===== src/rtl/audio_key_scheduler_if.sv =====
// audio_key_scheduler_if
//  Groups the key inputs and audio/status outputs of the front-panel tone scheduler.
//  master: drives btn/enable and observes the outputs (board glue or testbench).
//  slave : the scheduler itself.
//  btn       8  raw keys, active low, asynchronous to clk
//  enable    1  1 = tones allowed
//  pwmout    1  square-wave audio output
//  led       6  debounced pressed state of keys 5..0, active high
//  key_valid 1  high while a tone is playing
//  key_idx   3  index of the key currently sounding
interface audio_key_scheduler_if;
  logic [7:0] btn;
  logic       enable;
  logic       pwmout;
  logic [5:0] led;
  logic       key_valid;
  logic [2:0] key_idx;

  modport master (
    output btn, enable,
    input  pwmout, led, key_valid, key_idx
  );

  modport slave (
    input  btn, enable,
    output pwmout, led, key_valid, key_idx
  );
endinterface


===== src/rtl/audio_key_scheduler.sv =====
// audio_key_scheduler
//  Arbitrates eight front-panel keys for one square-wave audio output.
//  Each key is synchronised and debounced; the highest pressed index wins.
//  The tone generator only changes pitch or stops on half-period edges, so
//  every pwmout pulse is a whole half-period of the key that owned it.
// Ports
//  clk    system clock
//  rst_n  asynchronous reset, active low
//  bus    audio_key_scheduler_if.slave (btn, enable in; pwmout, led, key_valid, key_idx out)
// Parameters
//  BASE_LOG2        key k half-period = 2**(BASE_LOG2+k) clk
//  DEBOUNCE_CYCLES  stable synced samples needed to accept a key change (>=1)
module audio_key_scheduler #(
  parameter int BASE_LOG2       = 9,
  parameter int DEBOUNCE_CYCLES = 4096
) (
  input  logic                  clk,
  input  logic                  rst_n,
  audio_key_scheduler_if.slave  bus
);

  localparam int CNT_W = BASE_LOG2 + 8;
  localparam int DB_W  = $clog2(DEBOUNCE_CYCLES + 1);
  localparam logic [DB_W-1:0] DB_MAX = DB_W'(DEBOUNCE_CYCLES);

  typedef enum logic {IDLE, PLAY} state_t;

  logic [7:0]      sync1, sync2;
  logic [7:0]      deb, deb_next;
  logic [DB_W-1:0] db_cnt      [8];
  logic [DB_W-1:0] db_cnt_next [8];
  logic [5:0]      led_q;

  logic [7:0]      pressed;
  logic            win_valid;
  logic [2:0]      win_idx;

  state_t          state;
  logic [CNT_W-1:0] cnt;
  logic [CNT_W-1:0] half_m1;
  logic            half_edge;
  logic            pwm_q;
  logic            kv_q;
  logic [2:0]      idx_q;

  // The counter only advances while the synced level disagrees with the
  // accepted level. The flip happens on the sample after the count reaches
  // DEBOUNCE_CYCLES, giving a press-to-debounced latency of 2 + DEBOUNCE_CYCLES.
  always_comb begin
    deb_next = deb;
    for (int k = 0; k < 8; k++) begin
      db_cnt_next[k] = '0;
      if (sync2[k] != deb[k]) begin
        if (db_cnt[k] == DB_MAX) begin
          deb_next[k] = ~deb[k];
        end else begin
          db_cnt_next[k] = db_cnt[k] + 1'b1;
        end
      end
    end
  end

  // Synchronisers and debounced state reset to "released" (keys are active low).
  always_ff @(posedge clk or negedge rst_n) begin
    if (!rst_n) begin
      sync1 <= '1;
      sync2 <= '1;
      deb   <= '1;
      led_q <= '0;
      for (int k = 0; k < 8; k++) begin
        db_cnt[k] <= '0;
      end
    end else begin
      sync1  <= bus.btn;
      sync2  <= sync1;
      deb    <= deb_next;
      led_q  <= ~deb_next[5:0];
      db_cnt <= db_cnt_next;
    end
  end

  assign pressed   = ~deb;
  assign win_valid = (|pressed) & bus.enable;

  // Ascending scan, so the highest pressed index overwrites lower ones.
  always_comb begin
    win_idx = 3'd0;
    for (int k = 0; k < 8; k++) begin
      if (pressed[k]) begin
        win_idx = 3'(k);
      end
    end
  end

  assign half_m1   = (CNT_W'(1) << (BASE_LOG2 + int'(idx_q))) - CNT_W'(1);
  assign half_edge = (cnt == half_m1);

  // Pitch, stop and start decisions are only taken on IDLE entry or on a
  // half-period edge; between edges the tone runs on untouched.
  always_ff @(posedge clk or negedge rst_n) begin
    if (!rst_n) begin
      state <= IDLE;
      cnt   <= '0;
      pwm_q <= 1'b0;
      kv_q  <= 1'b0;
      idx_q <= 3'd0;
    end else begin
      case (state)
        IDLE: begin
          cnt   <= '0;
          pwm_q <= 1'b0;
          kv_q  <= 1'b0;
          if (win_valid) begin
            state <= PLAY;
            idx_q <= win_idx;
            pwm_q <= 1'b1;
            kv_q  <= 1'b1;
          end
        end
        PLAY: begin
          if (!half_edge) begin
            cnt <= cnt + 1'b1;
          end else begin
            cnt <= '0;
            if (!win_valid) begin
              state <= IDLE;
              pwm_q <= 1'b0;
              kv_q  <= 1'b0;
            end else begin
              pwm_q <= ~pwm_q;
              idx_q <= win_idx;
            end
          end
        end
        default: begin
          state <= IDLE;
          cnt   <= '0;
          pwm_q <= 1'b0;
          kv_q  <= 1'b0;
        end
      endcase
    end
  end

  assign bus.pwmout    = pwm_q;
  assign bus.led       = led_q;
  assign bus.key_valid = kv_q;
  assign bus.key_idx   = idx_q;

endmodule


===== src/flat_wrapper.sv =====
// flat-port wrapper written by rule: the top's interface ports become plain ports
module audio_key_scheduler_flat 
#(
  parameter int BASE_LOG2       = 9,
  parameter int DEBOUNCE_CYCLES = 4096
)
  (clk, rst_n, bus_btn, bus_enable, bus_pwmout, bus_led, bus_key_valid, bus_key_idx);
  audio_key_scheduler_if bus_i ();
  input  logic clk;
  input  logic rst_n;
  input wire logic [$bits(bus_i.btn)-1:0] bus_btn;
  input wire logic [$bits(bus_i.enable)-1:0] bus_enable;
  output wire logic [$bits(bus_i.pwmout)-1:0] bus_pwmout;
  output wire logic [$bits(bus_i.led)-1:0] bus_led;
  output wire logic [$bits(bus_i.key_valid)-1:0] bus_key_valid;
  output wire logic [$bits(bus_i.key_idx)-1:0] bus_key_idx;
  assign bus_i.btn = bus_btn;
  assign bus_i.enable = bus_enable;
  assign bus_pwmout = bus_i.pwmout;
  assign bus_led = bus_i.led;
  assign bus_key_valid = bus_i.key_valid;
  assign bus_key_idx = bus_i.key_idx;
  audio_key_scheduler #(.BASE_LOG2(BASE_LOG2), .DEBOUNCE_CYCLES(DEBOUNCE_CYCLES)) u_core (.clk(clk), .rst_n(rst_n), .bus(bus_i));
endmodule

===== config.mk =====
export PLATFORM = ihp-sg13g2
export DESIGN_NAME = audio_key_scheduler_flat
export DESIGN_NICKNAME = d
export VERILOG_FILES = /design/src/rtl/audio_key_scheduler_if.sv /design/src/rtl/audio_key_scheduler.sv /design/src/flat_wrapper.sv
export SDC_FILE = /design/constraint.sdc
export NUM_CORES = 1
export LEC_CHECK = 0
export ABC_AREA = 1
export BUFFER_PORTS_ARGS = -buffer_cell sg13g2_buf_1
export CORE_ASPECT_RATIO = 0.75
export CORE_UTILIZATION = 35
export DETAILED_ROUTE_END_ITERATION = 8
export GPL_TIMING_DRIVEN = 1
export SETUP_SLACK_MARGIN = 0.02
export SYNTH_ARGS = -nofsm -noshare
export SYNTH_HDL_FRONTEND = slang
export SYNTH_SLANG_ARGS = --single-unit

===== constraint.sdc =====
create_clock -name clk -period 3 [get_ports clk]
set_input_delay 0.9 -clock clk [delete_from_list [all_inputs] [get_ports clk]]
set_output_delay 0.9 -clock clk [all_outputs]
set_load 0.02 [all_outputs]

==> results.sh, run 1 <==
export IMPL_ys_types=25
export IMPL_insertion_delay_ps=360
export IMPL_taps=0
export IMPL_intPower_mw=4.56
export IMPL_drv_fanout=1
export IMPL_p_per_area_mw_per_mm2=376
export IMPL_yosysWarnings=1
export IMPL_wire_per_inst_um=20.5
export IMPL_grt_setup_unrepaired="false"
export IMPL_status="finished with violations"
export IMPL_cp_data_arrival_time_ps=800
export IMPL_antenna_found_initial=0
export IMPL_fin_crit_ps=1700
export IMPL_endpoint_kind="primary output"
export IMPL_maxCapViolCount=0
export IMPL_cpMaxStageDelayCell="dfrbpq_1"
export IMPL_fin_worst_skew_ps=4.08
export IMPL_tritoncts="built"
export IMPL_yosysTopAreaCellShare=0.621
export IMPL_die_w_um=252
export IMPL_final_cells=825
export IMPL_power_leakage_nw=1340
export IMPL_required_ps=2100
export IMPL_drv_slew=0
export IMPL_drt_iter0_drc=157
export IMPL_cp_top_family="flip-flops"
export IMPL_pwr_share_clk=0.422
export IMPL_portBuffers=21
export IMPL_vias=4742
export IMPL_grt_max_degree=17
export IMPL_crit_path_start_kind="flip-flop"
export IMPL_tns_ps=0
export IMPL_clk_pin_slew_worst_paths_ps=20
export IMPL_hold_viol=0
export IMPL_pwr_share_seq=0.553
export IMPL_globalplace_congestion=0.474
export IMPL_cp_max_fo=8
export IMPL_fmax_ghz=0.587
export IMPL_multi_input_area_mm2=0.00402
export IMPL_postCtsSetupBuffers=0
export IMPL_path_buf_inv=1
export IMPL_crit_type="reg -> out"
export IMPL_grt_pass1_wl_um=28600
export IMPL_fin_ws_ps=1300
export IMPL_netlist_area_mm2=0.0124
export IMPL_seq_area_frac_synth=0.621
export IMPL_hp_class="reg -> reg"
export IMPL_placed_cells=773
export IMPL_diodes=0
export IMPL_layout_area_overhead_vs_synth_pct=15.1
export IMPL_crit_chain="buf_1"
export IMPL_ys_ff_latch=157
export IMPL_start_util=0.360
export IMPL_numClockSinks=157
export IMPL_dpl_hpwl_um=12600
export IMPL_drc_errors=0
export IMPL_syn_inst=725
export IMPL_yosysTopAreaCell="dfrbpq_1"
export IMPL_die_height_um=198
export IMPL_numCtsBuffers=49
export IMPL_dr_pass1_iters=4
export IMPL_power_switching_uw=796
export IMPL_violations="max-fanout violations"
export IMPL_setup_viol=0
export IMPL_clockBufferDepth=3
export IMPL_ctsResizeCount=0
export IMPL_htreeDepth=5
export IMPL_seq_area_mm2=0.00769
export IMPL_grt_usage=0.0479
export IMPL_rows=42
export IMPL_overflow=0
export IMPL_root_buffer="buf_8"
export IMPL_tightestPinTransition_ps=257
export IMPL_relSlewSlack=0.897
export IMPL_wl_um=16900
export IMPL_nNetsFinal=835
export IMPL_boundaryPins=22
export IMPL_syn_num_nets=736
export IMPL_die_area_mm2=0.0499
export IMPL_ant_nets=0
export IMPL_critPathMaxStageDelay_ps=270
export IMPL_num_fill_cells=2045
export IMPL_drive_above_1_share=0.109
export IMPL_netlist_top_cells_area="dfrbpq_1 62%, nor3_1 8.4%, nor2_1 8.0%"
export IMPL_total_power_mw=5.35
export IMPL_cts_hold_buf=0
export IMPL_dp_slack_ps=1020
export IMPL_avgSynthCellArea_um2=17.1
export IMPL_fin_crit_sh=0.568
export IMPL_power_share_combinational=0.026
export IMPL_core_mm2=0.0344
export IMPL_grt_pass1_vias=5040
export IMPL_ir_worst_vdd_mv=6.29
export IMPL_routed_via_density=5.75
export IMPL_switching_share=0.149
[layout by cell type (no fill, tap or decap), types with 7 or more instances in the layout]
master      n
o21ai_1    11
mux2_1      7
nor4_1     16
dfrbpq_1  157
nand2_2     9
nor2b_2    22
inv_1     113
nor2b_1    10
nand2_1    69
nor2_1    137
nand4_1    12
buf_16     16
buf_8      33
buf_1      58
xor2_1      9
nor3_1    114
[kinds of logic (layout without fill, tap and decap cells)]
group | count (synthesis) | in the layout | synth area share
AND/OR/NAND/NOR | 411 | 411 | 0.287
XOR/XNOR | 10 | 10 | 0.0117
flip-flops | 157 | 157 | 0.621
AO/OA/AOI/OAI | 20 | 20 | 0.0158
multiplexers | 7 | 7 | 0.0103
buffers and inverters | 120 | 220 | 0.0544
[routing by layer]
layer | routed length, um | global-route usage | vias up
Metal5 | 0 | 0 | -
Metal4 | 119 | 0 | 0
Metal3 | 8710 | 0.0907 | 21
Metal2 | 8110 | 0.101 | 2079
Metal1 | - | - | 2642
[final timing paths]
| path | start | to | slack [ps] | cells past startpoint |
|---|---|---|---|---|
| max | u_core.bus.key_idx[1]$_DFFE_PN0P_ | bus_key_idx[1] | 1300 | 1 |
| min | u_core.sync1[4]$_DFF_PN1_ | u_core.sync2[4]$_DFF_PN1_ | 190 | 0 |
| max reg2reg | u_core.bus.key_idx[1]$_DFFE_PN0P_ | u_core.bus.key_idx[1]$_DFFE_PN0P_ | 1420 | 10 |
| min reg2reg | u_core.sync1[4]$_DFF_PN1_ | u_core.sync2[4]$_DFF_PN1_ | 190 | 0 |
| max in group asynchronous | rst_n | u_core.cnt[3]$_DFF_PN0_ | 1420 | 4 |
| min in group asynchronous | rst_n | u_core.db_cnt[56]$_DFF_PN0_ | 1020 | 2 |
[cell type report]
cell class,count,area share
flip-flops and latches,157,0.540
inverters,110,0.0420
repair buffers,58,0.0295
multi-input cells,448,0.282
clock buffers,49,0.106
clock inverters,3,0.00115
[registers in the layout, indices dropped and copies added (netlist names)]
register	count
u_core.bus.key_idx	3
u_core.cnt	17
u_core.deb	8
u_core.db_cnt	104
u_core.state	1
u_core.bus.key_valid	1
u_core.sync1	8
u_core.bus.pwmout	1
u_core.bus.led	6
u_core.sync2	8
[Yosys cell counts]
| cell | count |
|---|---|
| a21o_1 | 1 |
| a21oi_1 | 6 |
| a221oi_1 | 2 |
| and2_1 | 6 |
| buf_1 | 9 |
| buf_2 | 1 |
| dfrbpq_1 | 157 |
| inv_1 | 110 |
| mux2_1 | 7 |
| nand2_1 | 69 |
| nand2_2 | 9 |
| nand2b_2 | 1 |
| nand3_1 | 4 |
| nand3b_1 | 2 |
| nand4_1 | 12 |
| nor2_1 | 137 |
| nor2_2 | 6 |
| nor2b_1 | 10 |
| nor2b_2 | 22 |
| nor3_1 | 114 |
| nor3_2 | 3 |
| nor4_1 | 16 |
| o21ai_1 | 11 |
| xnor2_1 | 1 |
| xor2_1 | 9 |
[power by group through the flow]
stage                     combinational [mW]  clock [mW]  sequential (mW)
after floorplan                       0.0808           0             2.97
after global placement                 0.137           0             2.98
after detailed placement               0.139           0             2.98
after CTS                              0.140        2.29             2.96
after global routing                   0.159        2.39             2.96
final                                  0.138        2.26             2.96
[worst register-to-register path: stages, from the launching register on]
cell and delay, ps:
dfrbpq_1 270, nand2_1 150, o21ai_1 120, o21ai_1 70, a221oi_1 110, nand4_1 120, nand2_1 50, nand2_1 140
nor2b_1 260, nand2_1 100, o21ai_1 60
[per-stage QoR]
stage                     cell area [um^2]  hold slack [ps]  utilization
after detailed placement             12700              184        0.370
final                                14200              191        0.415
after floorplan                      12400              184            -
after global placement               12700              185        0.370
after global routing                 14200              194        0.415
after CTS                            14200              189        0.415
(Power assumes the default switching activity.)
==> run 2, diff against run 1 <==
Clock period 3 ns to 1.45 ns, I/O delays scaled along.
==> run 2 against run 1 <==
Clock power rose by 110%. Hold slack got worse by 13 ps. The run still ends with max-fanout violations unresolved. Final area rose by 4.6%. Critical path depth rose by 16. Non-clock buffer count rose by 46. Sequential cell count did not move. Cell count rose by 5.6%. Utilization rose by 1.9 points. Clock skew rose by 5.3 ps. Setup slack got worse by 1200 ps. Via count rose by 6.0%. Largest cell class unchanged.
==> results.sh, run 2 (synthesis gave the netlist of run 1 again) <==
export IMPL_status="finished with violations"
export IMPL_antenna_found_initial=0
export IMPL_hp_class="in -> reg"
export IMPL_hold_ws_ps=178
export IMPL_layout_common_cells="146 x dfrbpq_1, 136 x nor2_1, 109 x nor3_1"
export IMPL_clk_pin_slew_worst_paths_ps=20
export IMPL_drv_slew=0
export IMPL_wire_per_inst_um=20.4
export IMPL_cp_data_arrival_time_ps=1600
export IMPL_drt_iter0_drc=163
export IMPL_grt_max_degree=17
export IMPL_htreeDepth=5
export IMPL_hold_viol=0
export IMPL_power_leakage_nw=1310
export IMPL_routed_via_density=5.77
export IMPL_drive_above_1_share=0.209
export IMPL_wl_metal2_um=8780
export IMPL_vias=5028
export IMPL_crit_reg2reg_launch="u_core.db_cnt[26]$_DFF_PN0_"
export IMPL_dr_pass1_iters=4
export IMPL_r2r_end="u_core.db_cnt[37]$_DFF_PN0_"
export IMPL_multi_input_area_mm2=0.00420
export IMPL_tns_ps=0
export IMPL_tritoncts="built"
export IMPL_cts_hold_buf=0
export IMPL_fin_crit_ps=1360
export IMPL_layout_area_overhead_vs_synth_pct=20.3
export IMPL_endpoint_kind="flip-flop"
export IMPL_die_height_um=198
export IMPL_regToRegSetupSlack_ps=90
export IMPL_maxCapViolCount=0
export IMPL_largest_register_ffs=104
export IMPL_globalplace_congestion=0.470
export IMPL_grt_pass1_vias=5245
export IMPL_wl_metal4_um=173
export IMPL_fin_crit_sh=0.941
export IMPL_overflow=0
export IMPL_numCtsBuffers=49
export IMPL_tightestPinTransition_ps=279
export IMPL_start_util=0.360
export IMPL_crit_start="u_core.db_cnt[26]$_DFF_PN0_"
export IMPL_ant_nets=0
export IMPL_drv_fanout=1
export IMPL_busiest_layer="Metal2"
export IMPL_insertion_delay_ps=370
export IMPL_relSlewSlack=0.889
export IMPL_num_fill_cells=2024
export IMPL_worstRegToRegCells=17
export IMPL_critical_path_endpoint="u_core.db_cnt[37]$_DFF_PN0_"
export IMPL_fin_ws_ps=85.5
export IMPL_cp_max_fo=4
export IMPL_fin_worst_skew_ps=9.35
export IMPL_dpl_hpwl_um=12400
export IMPL_grt_setup_unrepaired="true"
export IMPL_nNetsFinal=881
export IMPL_p_per_area_mw_per_mm2=748
export IMPL_numClockSinks=157
export IMPL_core_mm2=0.0344
export IMPL_grtUsagemetal3=0.0898
export IMPL_die_w_um=252
export IMPL_grt_usage=0.0484
export IMPL_rows=42
export IMPL_portBuffers=21
export IMPL_die_area_mm2=0.0499
export IMPL_boundaryPins=22
export IMPL_ir_worst_vdd_mv=20.1
export IMPL_crit_type="reg -> reg"
export IMPL_seq_area_mm2=0.00771
export IMPL_drc_errors=0
export IMPL_metal4_usage=0
export IMPL_final_common_cell="dfrbpq_1"
export IMPL_dp_slack_ps=-36.3
export IMPL_required_ps=1680
export IMPL_max_flop_register="u_core.db_cnt"
export IMPL_root_buffer="buf_8"
export IMPL_wl_um=17800
export IMPL_largestRegisters="u_core.db_cnt x104, u_core.cnt x17"
export IMPL_routed_wl_metal3_um=8840
export IMPL_violations="max-fanout violations"
export IMPL_crit_path_start_kind="flip-flop"
export IMPL_taps=0
export IMPL_diodes=0
export IMPL_setup_viol=0
export IMPL_fmax_ghz=0.733
export IMPL_clockBufferDepth=3
export IMPL_grt_pass1_wl_um=29400
export IMPL_metal2_usage=0.105
-- run 2: changes by cell type in the layout (fill, tap and decap cells not counted), moves of 11 or more --
cell      change
nand2_2      +32
buf_1        +27
dfrbpq_1     -11
dfrbpq_2     +11
nand2_1      -32
buf_2        +13
inv_1        -17
inv_2        +17
-- run 2: worst min path at each step --
stage	startpoint	to	slack [ps]	cells after the start
finish	bus_btn[4]	u_core.sync1[4]$_DFF_PN1_	180	2
global route	bus_btn[2]	u_core.sync1[2]$_DFF_PN1_	150	2
CTS	bus_btn[4]	u_core.sync1[4]$_DFF_PN1_	160	2
detailed placement	u_core.sync1[4]$_DFF_PN1_	u_core.sync2[4]$_DFF_PN1_	180	0
global placement	u_core.sync1[0]$_DFF_PN1_	u_core.sync2[0]$_DFF_PN1_	180	0
floorplan	u_core.sync1[0]$_DFF_PN1_	u_core.sync2[0]$_DFF_PN1_	180	0
-- run 2: area by class of cell --
type,count,share of cell area
Sequential cell,157,0.518
Multi-Input combinational cell,448,0.282
Clock buffer,49,0.101
Timing Repair Buffer,104,0.0564
Inverter,110,0.0423
Clock inverter,3,0.00110
-- run 2: power by group --
part           total (mW)  internal [mW]  switching [mW]
sequential           6.13           6.06          0.0719
combinational       0.314          0.120           0.194
clock                4.69           3.27            1.42
-- run 2: per-stage QoR --
stage          utilization  cell area (um^2)  std cells  total power, mW
2_1_floorplan            -             12400        725             6.32
3_3_place_gp         0.377             12900        792             6.47
3_5_place_dp         0.377             12900        792             6.47
4_1_cts              0.422             14500        844             11.2
5_1_grt              0.433             14900        871             11.5
6_report             0.433             14900        871             11.1
-- run 2: what timing repair did --
item | in CTS | in global routing
pin swaps | 0 | 7
setup endpoints to repair | 5 | 36
resized for setup | 9 | 64
setup buffers | 0 | 27
-- run 2: worst max-delay path: stages, from the launching register on --
cell	delay, ps
dfrbpq_2	200
nand2_2	70
nor2b_2	90
nand2_2	70
nor2b_2	80
nand2_2	60
inv_2	40
nand2_1	60
inv_2	40
nand2_1	60
inv_2	50
nand2_2	50
nor2b_2	80
nand2_2	60
buf_1	80
inv_1	50
nor2_1	40
nor3_1	70
-- run 2: per-layer routing --
metal	up-vias	share of wire
Metal1	2739	-
Metal2	2241	0.49
Metal3	46	0.50
Metal4	2	0.0097
Metal5	-	0.00022
